$ cat config.mk
export PLATFORM = asap7
export DESIGN_NAME = alu_issue_stage_flat
export DESIGN_NICKNAME = d
export VERILOG_FILES = /design/src/rtl/alu_issue_stage_if.sv /design/src/rtl/alu_issue_stage.sv /design/src/flat_wrapper.sv
export SDC_FILE = /design/constraint.sdc
export NUM_CORES = 1
export LEC_CHECK = 0
export BUFFER_PORTS_ARGS = -buffer_cell BUFx2_ASAP7_75t_R
export CORE_MARGIN = 1.2
export CORE_UTILIZATION = 42
export CORNER = BC
export CTS_CLUSTER_DIAMETER = 40
export DETAILED_ROUTE_END_ITERATION = 6
export PLACE_DENSITY = 0.78
export SLEW_MARGIN = 30
export SYNTH_ARGS = -nofsm -noshare
export SYNTH_HDL_FRONTEND = slang
export SYNTH_SLANG_ARGS = --single-unit
export TNS_END_PERCENT = 5
$ cat constraint.sdc
# times in ps, capacitances in fF
create_clock -name clock -period 180 [get_ports clock]
set_input_delay 27 -clock clock [delete_from_list [all_inputs] [get_ports clock]]
set_output_delay 27 -clock clock [all_outputs]
set_load 1 [all_outputs]
$ cat src/rtl/alu_issue_stage_if.sv
// Issue/result handshake bundle for alu_issue_stage.
// The decoder side (in_*) offers decoded ALU instructions; the MEM/WB side
// (out_*) consumes results. The stage itself connects through the slave modport.
interface alu_issue_stage_if #(
  parameter int XLEN   = 32,
  parameter int REG_AW = 5
);
  logic              in_valid;
  logic              in_ready;
  logic [2:0]        in_funct3;
  logic              in_funct7_5;
  logic              in_is_imm;
  logic [1:0]        in_a_sel;
  logic [REG_AW-1:0] in_rs1;
  logic [REG_AW-1:0] in_rs2;
  logic [XLEN-1:0]   in_rs1_val;
  logic [XLEN-1:0]   in_rs2_val;
  logic [XLEN-1:0]   in_imm;
  logic [XLEN-1:0]   in_pc;
  logic [REG_AW-1:0] in_rd;

  logic              out_valid;
  logic              out_ready;
  logic [REG_AW-1:0] out_rd;
  logic [XLEN-1:0]   out_data;

  modport master (
    output in_valid, in_funct3, in_funct7_5, in_is_imm, in_a_sel,
           in_rs1, in_rs2, in_rs1_val, in_rs2_val, in_imm, in_pc, in_rd,
    input  in_ready,
    input  out_valid, out_rd, out_data,
    output out_ready
  );

  modport slave (
    input  in_valid, in_funct3, in_funct7_5, in_is_imm, in_a_sel,
           in_rs1, in_rs2, in_rs1_val, in_rs2_val, in_imm, in_pc, in_rd,
    output in_ready,
    output out_valid, out_rd, out_data,
    input  out_ready
  );
endinterface

$ cat src/rtl/alu_issue_stage.sv
// alu_issue_stage: ID/EX stage in front of the ALU.
// S1 (issue register) holds the encoded func and selected operands and drives
// the ALU directly; S2 (result register) captures the ALU result for MEM/WB.
// Optional feature macro: ALU_ISSUE_FORWARD_EN enables a writeback bypass into
// the operands at accept time and while S1 is stalled. Without it the wb_*
// ports are present but ignored.
module alu_issue_stage #(
  parameter int XLEN   = 32,
  parameter int REG_AW = 5
) (
  input  logic              clock,
  input  logic              reset,
  input  logic              flush,
  alu_issue_stage_if.slave  bus,
  input  logic              wb_en,
  input  logic [REG_AW-1:0] wb_rd,
  input  logic [XLEN-1:0]   wb_data,
  output logic [3:0]        alu_func,
  output logic [XLEN-1:0]   alu_in1,
  output logic [XLEN-1:0]   alu_in2,
  input  logic [XLEN-1:0]   alu_result
);

  // S1 issue register
  logic              s1_valid_q, s1_valid_d;
  logic [3:0]        s1_func_q,  s1_func_d;
  logic [XLEN-1:0]   s1_op1_q,   s1_op1_d;
  logic [XLEN-1:0]   s1_op2_q,   s1_op2_d;
  logic [REG_AW-1:0] s1_rd_q,    s1_rd_d;
  // S2 result register
  logic              s2_valid_q, s2_valid_d;
  logic [REG_AW-1:0] s2_rd_q,    s2_rd_d;
  logic [XLEN-1:0]   s2_data_q,  s2_data_d;

  logic              s2_adv_s;
  logic              s1_adv_s;
  logic              in_ready_s;
  logic              accept_s;
  logic [3:0]        enc_func_s;
  logic [XLEN-1:0]   rs1_val_s;
  logic [XLEN-1:0]   rs2_val_s;
  logic [XLEN-1:0]   op1_sel_s;
  logic [XLEN-1:0]   op2_sel_s;

`ifdef ALU_ISSUE_FORWARD_EN
  // Source indices and bypass qualifiers kept with the held instruction
  logic [REG_AW-1:0] s1_rs1_q,  s1_rs1_d;
  logic [REG_AW-1:0] s1_rs2_q,  s1_rs2_d;
  logic              s1_fwd1_q, s1_fwd1_d;
  logic              s1_fwd2_q, s1_fwd2_d;

  // A writeback hits a source index only if enabled and not targeting x0
  function automatic logic wb_hit(input logic en, input logic [REG_AW-1:0] wr,
                                  input logic [REG_AW-1:0] idx);
    return en && (wr != {REG_AW{1'b0}}) && (wr == idx);
  endfunction
`else
  logic unused_wb_s;
  assign unused_wb_s = ^{wb_en, wb_rd, wb_data, bus.in_rs1, bus.in_rs2};
`endif

  // Handshake: S1 may advance whenever S2 can take it; no accept during flush
  always_comb begin
    s2_adv_s   = !s2_valid_q || bus.out_ready;
    s1_adv_s   = s2_adv_s;
    in_ready_s = !flush && (!s1_valid_q || s1_adv_s);
    accept_s   = bus.in_valid && in_ready_s;
  end

  // Decode the incoming instruction: ALU func encoding and operand selection
  always_comb begin
    enc_func_s = {1'b0, bus.in_funct3};
    if ((bus.in_funct3 == 3'b101) || ((bus.in_funct3 == 3'b000) && !bus.in_is_imm)) begin
      enc_func_s[3] = bus.in_funct7_5;
    end else begin
      enc_func_s[3] = 1'b0;
    end
    rs1_val_s = bus.in_rs1_val;
    rs2_val_s = bus.in_rs2_val;
`ifdef ALU_ISSUE_FORWARD_EN
    if ((bus.in_a_sel == 2'b00) && wb_hit(wb_en, wb_rd, bus.in_rs1)) begin
      rs1_val_s = wb_data;
    end else begin
      rs1_val_s = bus.in_rs1_val;
    end
    if (!bus.in_is_imm && wb_hit(wb_en, wb_rd, bus.in_rs2)) begin
      rs2_val_s = wb_data;
    end else begin
      rs2_val_s = bus.in_rs2_val;
    end
`endif
    case (bus.in_a_sel)
      2'b00:   op1_sel_s = rs1_val_s;
      2'b01:   op1_sel_s = bus.in_pc;
      default: op1_sel_s = {XLEN{1'b0}};
    endcase
    if (bus.in_is_imm) begin
      op2_sel_s = bus.in_imm;
    end else begin
      op2_sel_s = rs2_val_s;
    end
  end

  // S1 next state: flush kills, accept loads, advance empties, stall holds
  always_comb begin
    s1_valid_d = s1_valid_q;
    s1_func_d  = s1_func_q;
    s1_op1_d   = s1_op1_q;
    s1_op2_d   = s1_op2_q;
    s1_rd_d    = s1_rd_q;
`ifdef ALU_ISSUE_FORWARD_EN
    s1_rs1_d   = s1_rs1_q;
    s1_rs2_d   = s1_rs2_q;
    s1_fwd1_d  = s1_fwd1_q;
    s1_fwd2_d  = s1_fwd2_q;
`endif
    if (flush) begin
      s1_valid_d = 1'b0;
    end else if (accept_s) begin
      s1_valid_d = 1'b1;
      s1_func_d  = enc_func_s;
      s1_op1_d   = op1_sel_s;
      s1_op2_d   = op2_sel_s;
      s1_rd_d    = bus.in_rd;
`ifdef ALU_ISSUE_FORWARD_EN
      s1_rs1_d   = bus.in_rs1;
      s1_rs2_d   = bus.in_rs2;
      s1_fwd1_d  = (bus.in_a_sel == 2'b00);
      s1_fwd2_d  = !bus.in_is_imm;
`endif
    end else if (s1_adv_s) begin
      s1_valid_d = 1'b0;
    end else begin
`ifdef ALU_ISSUE_FORWARD_EN
      // Stalled: keep the held operands current with the register file
      if (s1_valid_q && s1_fwd1_q && wb_hit(wb_en, wb_rd, s1_rs1_q)) begin
        s1_op1_d = wb_data;
      end else begin
        s1_op1_d = s1_op1_q;
      end
      if (s1_valid_q && s1_fwd2_q && wb_hit(wb_en, wb_rd, s1_rs2_q)) begin
        s1_op2_d = wb_data;
      end else begin
        s1_op2_d = s1_op2_q;
      end
`else
      s1_valid_d = s1_valid_q;
`endif
    end
  end

  // S2 next state: capture ALU result when S1 moves, drain on consumer handshake
  always_comb begin
    s2_valid_d = s2_valid_q;
    s2_rd_d    = s2_rd_q;
    s2_data_d  = s2_data_q;
    if (flush) begin
      s2_valid_d = 1'b0;
    end else if (s1_adv_s && s1_valid_q) begin
      s2_valid_d = 1'b1;
      s2_rd_d    = s1_rd_q;
      s2_data_d  = alu_result;
    end else if (s2_valid_q && bus.out_ready) begin
      s2_valid_d = 1'b0;
    end else begin
      s2_valid_d = s2_valid_q;
    end
  end

  // Pipeline registers with synchronous reset
  always_ff @(posedge clock) begin
    if (reset) begin
      s1_valid_q <= 1'b0;
      s1_func_q  <= 4'b0000;
      s1_op1_q   <= {XLEN{1'b0}};
      s1_op2_q   <= {XLEN{1'b0}};
      s1_rd_q    <= {REG_AW{1'b0}};
      s2_valid_q <= 1'b0;
      s2_rd_q    <= {REG_AW{1'b0}};
      s2_data_q  <= {XLEN{1'b0}};
    end else begin
      s1_valid_q <= s1_valid_d;
      s1_func_q  <= s1_func_d;
      s1_op1_q   <= s1_op1_d;
      s1_op2_q   <= s1_op2_d;
      s1_rd_q    <= s1_rd_d;
      s2_valid_q <= s2_valid_d;
      s2_rd_q    <= s2_rd_d;
      s2_data_q  <= s2_data_d;
    end
  end

`ifdef ALU_ISSUE_FORWARD_EN
  // Bypass bookkeeping registers for the held instruction
  always_ff @(posedge clock) begin
    if (reset) begin
      s1_rs1_q  <= {REG_AW{1'b0}};
      s1_rs2_q  <= {REG_AW{1'b0}};
      s1_fwd1_q <= 1'b0;
      s1_fwd2_q <= 1'b0;
    end else begin
      s1_rs1_q  <= s1_rs1_d;
      s1_rs2_q  <= s1_rs2_d;
      s1_fwd1_q <= s1_fwd1_d;
      s1_fwd2_q <= s1_fwd2_d;
    end
  end
`endif

  assign bus.in_ready  = in_ready_s;
  assign bus.out_valid = s2_valid_q;
  assign bus.out_rd    = s2_rd_q;
  assign bus.out_data  = s2_data_q;
  assign alu_func      = s1_func_q;
  assign alu_in1       = s1_op1_q;
  assign alu_in2       = s1_op2_q;

endmodule

$ cat src/flat_wrapper.sv
// flat-port wrapper written by rule: the top's interface ports become plain ports
module alu_issue_stage_flat 
#(
  parameter int XLEN   = 32,
  parameter int REG_AW = 5
)
  (clock, reset, flush, wb_en, wb_rd, wb_data, alu_func, alu_in1, alu_in2, alu_result, bus_in_valid, bus_in_funct3, bus_in_funct7_5, bus_in_is_imm, bus_in_a_sel, bus_in_rs1, bus_in_rs2, bus_in_rs1_val, bus_in_rs2_val, bus_in_imm, bus_in_pc, bus_in_rd, bus_in_ready, bus_out_valid, bus_out_rd, bus_out_data, bus_out_ready);
  alu_issue_stage_if #(.XLEN(XLEN), .REG_AW(REG_AW)) bus_i ();
  input  logic clock;
  input  logic reset;
  input  logic flush;
  input  logic wb_en;
  input  logic [REG_AW-1:0] wb_rd;
  input  logic [XLEN-1:0] wb_data;
  output logic [3:0] alu_func;
  output logic [XLEN-1:0] alu_in1;
  output logic [XLEN-1:0] alu_in2;
  input  logic [XLEN-1:0] alu_result;
  input wire logic [$bits(bus_i.in_valid)-1:0] bus_in_valid;
  input wire logic [$bits(bus_i.in_funct3)-1:0] bus_in_funct3;
  input wire logic [$bits(bus_i.in_funct7_5)-1:0] bus_in_funct7_5;
  input wire logic [$bits(bus_i.in_is_imm)-1:0] bus_in_is_imm;
  input wire logic [$bits(bus_i.in_a_sel)-1:0] bus_in_a_sel;
  input wire logic [$bits(bus_i.in_rs1)-1:0] bus_in_rs1;
  input wire logic [$bits(bus_i.in_rs2)-1:0] bus_in_rs2;
  input wire logic [$bits(bus_i.in_rs1_val)-1:0] bus_in_rs1_val;
  input wire logic [$bits(bus_i.in_rs2_val)-1:0] bus_in_rs2_val;
  input wire logic [$bits(bus_i.in_imm)-1:0] bus_in_imm;
  input wire logic [$bits(bus_i.in_pc)-1:0] bus_in_pc;
  input wire logic [$bits(bus_i.in_rd)-1:0] bus_in_rd;
  output wire logic [$bits(bus_i.in_ready)-1:0] bus_in_ready;
  output wire logic [$bits(bus_i.out_valid)-1:0] bus_out_valid;
  output wire logic [$bits(bus_i.out_rd)-1:0] bus_out_rd;
  output wire logic [$bits(bus_i.out_data)-1:0] bus_out_data;
  input wire logic [$bits(bus_i.out_ready)-1:0] bus_out_ready;
  assign bus_i.in_valid = bus_in_valid;
  assign bus_i.in_funct3 = bus_in_funct3;
  assign bus_i.in_funct7_5 = bus_in_funct7_5;
  assign bus_i.in_is_imm = bus_in_is_imm;
  assign bus_i.in_a_sel = bus_in_a_sel;
  assign bus_i.in_rs1 = bus_in_rs1;
  assign bus_i.in_rs2 = bus_in_rs2;
  assign bus_i.in_rs1_val = bus_in_rs1_val;
  assign bus_i.in_rs2_val = bus_in_rs2_val;
  assign bus_i.in_imm = bus_in_imm;
  assign bus_i.in_pc = bus_in_pc;
  assign bus_i.in_rd = bus_in_rd;
  assign bus_in_ready = bus_i.in_ready;
  assign bus_out_valid = bus_i.out_valid;
  assign bus_out_rd = bus_i.out_rd;
  assign bus_out_data = bus_i.out_data;
  assign bus_i.out_ready = bus_out_ready;
  alu_issue_stage #(.XLEN(XLEN), .REG_AW(REG_AW)) u_core (.clock(clock), .reset(reset), .flush(flush), .bus(bus_i), .wb_en(wb_en), .wb_rd(wb_rd), .wb_data(wb_data), .alu_func(alu_func), .alu_in1(alu_in1), .alu_in2(alu_in2), .alu_result(alu_result));
endmodule
==> out/qor.txt, run 1 <==
Status: complete, no violations
Cell type contributing the most total cell area after synthesis: DFFHQNx1
Routed via count divided by cell count: 6.389
Count of yosys warnings during synthesis: 1
First-pass GRT wire length: 3029 µm
Final-stage net count: 1146
Routed WL per cell: 1.907 µm
Count of non-filler cells in the finished layout: 1025
Max-capacitance violation count: 0
Most common cell after layout, fill and taps aside: BUFx2
Diodes inserted: 0
Via count of the first global-routing pass: 6257
Area growth from synthesis to layout: 32.96%
M3 routed WL: 840 µm
Area of the placeable core: 183.7 µm²
Maximum VDD drop: 5.293 mV
Critical path class: reg -> reg
Remaining number of nets flagged by the antenna check after routing: 0
Leakage power figure: 64.88 nW
Dominant combinational cell family by area after synthesis: compound AO/OA/AOI/OAI gates
PwrDens: 19290 nW/µm²
Relative slew slack: 65.19%
Worst Hold Slack: 2.847 ps
Startpoint type of the worst setup path: register
Total power draw: 2.017 mW
Final setup fails: 0
Compound-cell area share of the yosys netlist: 31.02%
Maximum number of buffers from clock root to sink: 2
Crit path required time: 217 ps
Drt pass-1 iters: 3
Adder-cell area share of the yosys netlist: 0%
Detailed placer's ending HPWL: 1550 µm
Weighted congestion reported at the end of routability-driven placement: 0.5516
Max Fanout on Critical Path: 23
Fin util: 56.92%
Fmax: 5567 MHz
Final Hold Violating Endpoints: 0
CP Data Arrival Time: 216 ps
Initial DRC Count: 137
DIE AREA: 258.7 µm²
Crit path time final: 179.6 ps
Final-report max-slew violation count: 0
Post-synthesis net count: 862
Design area: 104.6 µm²
DIE HEIGHT: 16.08 µm
# IOs: 332
IO buf count: 283
Synthesized area per cell: 0.1235 µm²
TritonCTS buffer count: 9
Detailed-route wire length: 1955 µm
M4 layer wire length in the routed design: 251 µm
Commonest cells after routing, fill and taps aside: 295 x BUFx2, 144 x INVx1, 112 x DFFHQNx1
Clk Latency, worst-skew pair: 50 ps
Worst clock skew: 3.445 ps
Fraction of layout instances using a drive strength above 1: 56.00%
Unrepaired setup endpoints after global routing: yes
Share of the yosys chip area belonging to registers: 41.53%
Number of placement rows: 50
Fraction of synthesized cell area in xor and xnor cells: 0%
Area share of the largest cell type after synthesis: 41.53%
Slew @ Worst Pin: 111.4 ps
Initial core utilization: 42.81%
Post-synth cell types: 20
Number of remaining DRC errors: 0
Clock Sink Count: 112
Synthesized-area fraction occupied by and/or/nand/nor cells: 13.79%
Cell area reported after detailed placement: 101.1 µm²
Pin count of the biggest net entering global routing: 65
Tightest Hold Check Type: in -> reg
Cells after DPL: 996
Period utilization: 99.79%
Tot GR Track Use: 8.978%
H-Tree Level Count: 3
Flip-flop and latch count after synthesis: 112
Post-Syn Area: 78.65 µm²
TritonCTS clock tree: built
Cells after Synth: 637
Residual overflow from global routing: 0
Via count: 6549
Top cells by area in the synthesized netlist: DFFHQNx1 42%, OA211x2 16%, INVx1 8.0%
Die width: 16.08 µm
DRT M2 WL: 700 µm
Clock-pin slew of the registers on the worst-case setup and hold paths: 24 ps
Clk root buf: BUFx4
Critical path capture point type: register
==> registers in the layout, summed over array words and instances (netlist names) <==
name	flops
u_core.alu_in2	32
u_core.alu_func	4
u_core.bus.out_valid	1
u_core.bus.out_data	32
u_core.s1_rd_q	5
u_core.bus.out_rd	5
u_core.alu_in1	32
u_core.s1_valid_q	1
==> worst max-delay path: stages (launching register included) <==
cell and delay, ps:
DFFHQNx1 49, NOR3x2 16, OR3x2 33, BUFx6f 21, BUFx6f 22, AOI211x1 14
==> final timing paths <==
check | endpoint | start | depth (start not counted) | slack (ps)
setup / recovery | u_core.alu_in2[25] | u_core.s1_valid_q | 5 | 0.4
hold reg to reg | u_core.alu_in2[30] | u_core.alu_in2[30] | 1 | 41
hold / removal | u_core.alu_in2[15] | bus_in_rs2_val[15] | 4 | 3
setup reg to reg | u_core.alu_in2[25] | u_core.s1_valid_q | 5 | 0.4
==> kinds of logic after synthesis <==
family                 Yosys count
AO/OA/AOI/OAI                  209
buffers and inverters          196
AND/OR/NAND/NOR                120
flip-flops                     112
==> final cells by class <==
type	instances	area, µm²
inverter	144	6.299
clock inverter	4	0.7873
multi-input combinational	329	35.31
fill	991	79.14
timing repair buffer	325	25.00
tap	100	2.916
clock buffer	11	1.589
sequential	112	32.66
==> routing by layer <==
layer  global-route usage (%)  vias to the layer above  part of all wire [%]
M7                          0                        -                     0
M6                          0                        0                     0
M5                      4.839                        0                   8.3
M4                      5.298                      169                    13
M3                      16.19                      437                    43
M2                      18.10                     3300                    36
M1                          -                     2643                     -
==> through the flow <==
| stage | setup WS, ps | setup TNS [ps] |
|---|---|---|
| floorplan | 3.545 | 0 |
| global placement | 4.175 | 0 |
| detailed placement | 3.075 | 0 |
| CTS | -0.3415 | -0.3415 |
| global route | -6.010 | -39.71 |
| finish | 0.3840 | 0 |
==> power breakdown <==
group / internal [mW] / total (mW) / switching [mW]
Sequential: 0.997 / 1.02 / 0.0244
Combinational: 0.239 / 0.420 / 0.181
Clock: 0.249 / 0.576 / 0.327
Total: 1.48 / 2.02 / 0.532
==> repair_timing <==
action	4_1_cts	5_1_grt
setup endpoints to repair	1	20
pin swaps	1	5
endpoints found under the hold margin	10	2
setup buffers	0	0
hold buffers	11	3
resized for setup	1	2
==> synth_stat cells <==
library cell / number
INVx1: 144
DFFHQNx1: 112
OA211x2: 109
AO21x1: 64
NAND2x1: 46
BUFx2: 37
AND2x2: 32
AOI211x1: 32
OR2x2: 32
BUFx3: 7
BUFx6f: 7
NOR2x1: 4
OR3x1: 3
NOR3x1: 2
AO33x2: 1
AOI21x1: 1
BUFx4f: 1
NOR3x2: 1
OA21x2: 1
OAI21x1: 1
Note: power is estimated with default switching activity, not from simulation.
==> run 2, diff against run 1 <==
Settings changed: CELL_PAD_IN_SITES_DETAIL_PLACEMENT set to 0, CELL_PAD_IN_SITES_GLOBAL_PLACEMENT set to 1, CORE_UTILIZATION 42 to 31, PLACE_DENSITY 0.78 to 0.8.
==> out/qor.txt, run 2 (synthesized netlist as in run 1, its figures left out) <==
Status: finished, violations left
Violated checks: setup timing
Residual overflow from global routing: 0 (unchanged)
Detailed placer's ending HPWL: 1578 µm (+1.8%)
Clk root buf: BUFx4
Crit path required time: 153 ps (-64 ps)
Clock Sink Count: 112 (unchanged)
Remaining number of nets flagged by the antenna check after routing: 0 (unchanged)
Setup crit start: u_core.s1_valid_q
Fmax: 5512 MHz (-1.0%)
Routed WL per cell: 1.956 µm (+2.6%)
Hold Startpoint: bus_in_rs2_val[23]
Commonest cells after routing, fill and taps aside: 302 x BUFx2, 144 x INVx1, 112 x DFFHQNx1
Worst clock skew: 3.793 ps (+0.3479 ps)
Initial core utilization: 31.63% (-11 points)
Area of the placeable core: 248.6 µm² (+35%)
Max-capacitance violation count: 0 (unchanged)
Leakage power figure: 65.62 nW (+1.1%)
Total negative setup slack: -2.446 ps (-2.446 ps)
Max Fanout on Critical Path: 3 (-87%)
Die width: 18.33 µm (+14%)
Crit path time final: 181.4 ps (+1.810 ps)
Tot GR Track Use: 7.097% (-1.9 points)
Relative slew slack: 78.15% (+13 points)
IO buf count: 283 (unchanged)
Fraction of layout instances using a drive strength above 1: 56.42% (+0.42 points)
Weighted congestion reported at the end of routability-driven placement: 0.5320 (-3.6%)
Total power draw: 2.063 mW (+2.3%)
Number of remaining DRC errors: 0 (unchanged)
Final Hold Violating Endpoints: 0 (unchanged)
Maximum VDD drop: 5.907 mV (+12%)
Unrepaired setup endpoints after global routing: yes
Tightest Hold Check Type: in -> reg
TritonCTS buffer count: 9 (unchanged)
Number of placement rows: 58 (+16%)
Pin count of the biggest net entering global routing: 59 (-9.2%)
Clock-pin slew of the registers on the worst-case setup and hold paths: 25 ps (+2 ps)
Most common cell after layout, fill and taps aside: BUFx2
# IOs: 332 (unchanged)
Critical path capture point type: output port
Clk Latency, worst-skew pair: 50 ps (about the same)
Startpoint type of the worst setup path: register
Area growth from synthesis to layout: 34.67%
Initial DRC Count: 104 (-24%)
Reg-to-Reg Start: u_core.s1_valid_q
Via count: 6441 (-1.6%)
Maximum number of buffers from clock root to sink: 2 (unchanged)
Drt pass-1 iters: 4 (+1)
First-pass GRT wire length: 3105 µm (+2.5%)
Slew @ Worst Pin: 69.91 ps (-41.48 ps)
Final-stage net count: 1155 (+0.79%)
Critical path class: reg -> out
Post-route worst setup slack: -1.426 ps (-1.810 ps)
PwrDens: 19480 nW/µm² (+1.0%)
DIE HEIGHT: 18.33 µm (+14%)
DIE AREA: 335.9 µm² (+30%)
H-Tree Level Count: 3 (unchanged)
Setup slack at placement: 3.766 ps (+0.6903 ps)
Detailed-route wire length: 2054 µm (+5.1%)
TritonCTS clock tree: built
Final-report max-slew violation count: 0 (unchanged)
Diodes inserted: 0 (unchanged)
Routed via count divided by cell count: 6.134 (-4.0%)
Via count of the first global-routing pass: 6088 (-2.7%)
Final setup fails: 3 (+3)
CP Data Arrival Time: 154 ps (-62 ps)
Period utilization: 100.8% (+1.0 points)
## run 2: cell count changes in the layout (fill, tap and decap cells not counted), moves of 2 or more
cell | previous run | this run
BUFx2 | 295 | 302
BUFx6f | 15 | 11
BUFx3 | 15 | 18
BUFx4f | 0 | 2
## run 2: worst paths after layout
| path | to | slack (ps) | cells past startpoint |
|---|---|---|---|
| max | bus_in_ready | -1 | 4 |
| min | u_core.alu_in2[23] | 2 | 4 |
| min reg2reg | u_core.alu_in2[26] | 40 | 1 |
| max reg2reg | u_core.alu_in2[8] | -0.8 | 6 |
## run 2: report_power, final
part | switching, mW | total (mW) | internal (mW) | leakage, nW
Sequential | 0.0240 | 1.02 | 0.997 | 18.2
Combinational | 0.184 | 0.429 | 0.244 | 45.6
Clock | 0.323 | 0.614 | 0.291 | 1.83
## run 2: layout make-up
type	instances	area, µm²
timing repair buffer	334	25.85
fill	1273	142.7
multi-input combinational	329	35.39
clock inverter	2	0.3937
inverter	144	6.299
clock buffer	13	1.939
sequential	112	32.66
tap	116	3.383
## run 2: what timing repair did
item	in CTS	in global routing
gates cloned	0	2
gates resized for setup	2	5
endpoints found under the hold margin	10	5
hold buffers	11	7
setup endpoints to repair	1	35
setup buffers	1	0
pin swaps	1	4
## run 2: stage by stage
stage               area [µm²]  hold slack (ps)  std cells  util [%]
global route             105.9          0.03740       1050     42.60
detailed placement       101.6            40.01       1014     40.87
global placement         101.6            40.05       1014     40.87
CTS                      104.9          0.06985       1041     42.19
floorplan                78.64            32.58        637         -
finish                   105.9            1.756       1050     42.60
## run 2: per-layer routing
| metal | share of wire (%) | vias to the layer above | track usage [%] | wire, µm |
|---|---|---|---|---|
| M4 | 13 | 151 | 4.512 | 258 |
| M7 | 0 | - | 0 | 0 |
| M2 | 40 | 3232 | 15.59 | 817 |
| M6 | 0 | 0 | 0 | 0 |
| M1 | - | 2660 | - | - |
| M3 | 41 | 396 | 12.01 | 833 |
| M5 | 7.0 | 2 | 3.186 | 143 |
## run 2: critical path: stages, from the launching register on
cell      delay [ps]
DFFHQNx1          50
NOR3x2            16
BUFx3             16
NOR2x1             7
BUFx3             14
==> run 3, diff against run 2 <==
Settings changed: REMOVE_ABC_BUFFERS set to 1.
==> out/qor.txt, run 3 (synthesized netlist as in run 1, its figures left out) <==
Pin count of the biggest net entering global routing: 56 (-5.1%)
Clock Sink Count: 112 (unchanged)
Crit path cell chain: NOR3x2 -> OR3x2 -> BUFx3 -> BUFx12f -> AO21x1 -> OA211x2
Reg-to-Reg Start: u_core.bus.out_valid
Final-stage net count: 1193 (+3.3%)
Weighted congestion reported at the end of routability-driven placement: 0.5329 (+0.17%)
Clock-pin slew of the registers on the worst-case setup and hold paths: 28 ps (+2 ps)
IO buf count: 283 (unchanged)
Final Hold Violating Endpoints: 0 (unchanged)
Critical path class: reg -> reg
Diodes inserted: 0 (unchanged)
Initial core utilization: 31.63% (unchanged)
Maximum number of buffers from clock root to sink: 2 (unchanged)
Worst clock skew: 3.953 ps (+0.1603 ps)
Depth of the worst register-to-register path: 6 (unchanged)
Setup slack, reg-to-reg: 0.6 ps (about the same)
DRT M2 WL: 823 µm (+0.73%)
Most common cell after layout, fill and taps aside: BUFx2
Drt pass-1 iters: 2 (-2)
M4 layer wire length in the routed design: 269 µm (+4.3%)
Unrepaired setup endpoints after global routing: yes
Final setup fails: 0 (-3)
Slowest-stage cell, CP: DFFHQNx1
Initial DRC Count: 101 (-2.9%)
Maximum VDD drop: 5.782 mV (-2.1%)
H-Tree Level Count: 3 (unchanged)
Final-report max-slew violation count: 0 (unchanged)
Total power draw: 2.131 mW (+3.3%)
Kind of cell adding the most delay to the critical path: simple AND/OR/NAND/NOR gates
Critical path depth in cells: 6 (+2)
Via count of the first global-routing pass: 6331 (+4.0%)
CP Data Arrival Time: 231 ps (+77 ps)
Die width: 18.33 µm (unchanged)
TritonCTS buffer count: 9 (unchanged)
Crit path required time: 232 ps (+79 ps)
Number of fill cells in the layout: 1275 (+0.16%)
Remaining number of nets flagged by the antenna check after routing: 0 (unchanged)
Routed WL per cell: 1.916 µm (-2.1%)
Commonest cells after routing, fill and taps aside: 334 x BUFx2, 144 x INVx1, 112 x DFFHQNx1
Worst stage delay on the critical path: 49 ps (about the same)
Tot GR Track Use: 7.345% (+0.25 points)
PwrDens: 19560 nW/µm² (+0.39%)
Via count: 6571 (+2.0%)
Fraction of layout instances using a drive strength above 1: 58.07% (+1.6 points)
Number of remaining DRC errors: 0 (unchanged)
DIE AREA: 335.9 µm² (unchanged)
Area growth from synthesis to layout: 38.56%
Period utilization: 99.69% (-1.1 points)
Leakage power figure: 67.65 nW (+3.1%)
Clk root buf: BUFx4
Hold path cells: 4 (unchanged)
Setup crit start: u_core.bus.out_valid
Number of placement rows: 58 (unchanged)
Critical path capture point type: register
Worst setup path endpoint: u_core.alu_in1[23]
First-pass GRT wire length: 3207 µm (+3.3%)
Slew @ Worst Pin: 102.4 ps (+32.49 ps)
Residual overflow from global routing: 0 (unchanged)
Crit path time final: 179.4 ps (-1.992 ps)
Tightest Hold Check Type: in -> reg
Detailed placer's ending HPWL: 1623 µm (+2.8%)
Max Fanout on Critical Path: 20 (+17)
Total negative setup slack: 0 ps (+2.446 ps)
Routed via count divided by cell count: 6.034 (-1.6%)
DIE HEIGHT: 18.33 µm (unchanged)
Status: complete, no violations
Area of the placeable core: 248.6 µm² (unchanged)
Max-capacitance violation count: 0 (unchanged)
Startpoint type of the worst setup path: register
Fmax: 5573 MHz (+1.1%)
M3 routed WL: 835 µm (+0.24%)
Buf/Inv on CP: 2 (unchanged)
TritonCTS clock tree: built
FF-to-FF End: u_core.alu_in1[23]
Detailed-route wire length: 2086 µm (+1.6%)
# IOs: 332 (unchanged)
Clk Latency, worst-skew pair: 51 ps (about the same)
Relative slew slack: 68.00% (-10 points)
[run 3: changes by cell type in the layout (fill, tap and decap cells not counted), sizes merged]
cell     delta
CKINVDC     +1
BUF        +36
INV         +2
[run 3: cell type report]
class / count / area (µm²) / share of cell area [%]
multi-input cells: 329 / 35.25 / 32.35
flip-flops and latches: 112 / 32.66 / 29.97
repair buffers: 372 / 28.58 / 26.22
inverters: 144 / 6.299 / 5.780
well taps: 116 / 3.383 / 3.104
clock buffers: 11 / 1.793 / 1.646
clock inverters: 5 / 1.006 / 0.9232
[run 3: metrics by stage]
step                      utilization [%]  hold slack (ps)  worst slack (ps)  cells  instance area [µm²]
after floorplan                         -            22.26            -155.9    585                74.20
after global placement              40.88            40.22             4.531   1015                101.6
after detailed placement            40.88            40.01             3.584   1015                101.6
after CTS                           43.36          0.02415             2.167   1077                107.8
after global routing                43.83           0.2764            -5.484   1089                109.0
final                               43.83            1.185            0.5659   1089                109.0
[run 3: repair_timing]
action                     in CTS  in global routing
resized for setup               0                  5
setup endpoints to repair       0                 26
setup buffers                   0                  6
hold endpoints to repair       30                  6
hold buffers                   46                  7
[run 3: worst register-to-register path, stage by stage (launching register included)]
cell	delay (ps)
DFFHQNx1	49
NOR3x2	20
OR3x2	31
BUFx3	18
BUFx12f	16
AO21x1	21
OA211x2	25
[run 3: metal layers]
| layer | track usage [%] | part of all wire, % |
|---|---|---|
| M2 | 16.13 | 39 |
| M3 | 12.35 | 40 |
| M4 | 4.523 | 13 |
| M5 | 3.589 | 7.6 |
| M6 | 0 | 0 |
| M7 | 0 | 0 |
[run 3: worst min path at each step]
stage                       startpoint            endpoint  slack, ps
floorplan                        reset   u_core.alu_in2[0]         22
global placement    u_core.alu_in2[22]  u_core.alu_in2[22]         40
detailed placement  u_core.alu_in2[28]  u_core.alu_in2[28]         40
CTS                      bus_in_imm[9]   u_core.alu_in2[9]       0.02
global route            bus_in_imm[19]  u_core.alu_in2[19]        0.3
finish                  bus_in_imm[19]  u_core.alu_in2[19]          1
[run 3: report_power, final]
group	internal [mW]	leakage (nW)	switching (mW)	total (mW)
Clock	0.297	2.09	0.365	0.663
Sequential	0.997	18.2	0.0241	1.02
Combinational	0.259	47.3	0.189	0.447
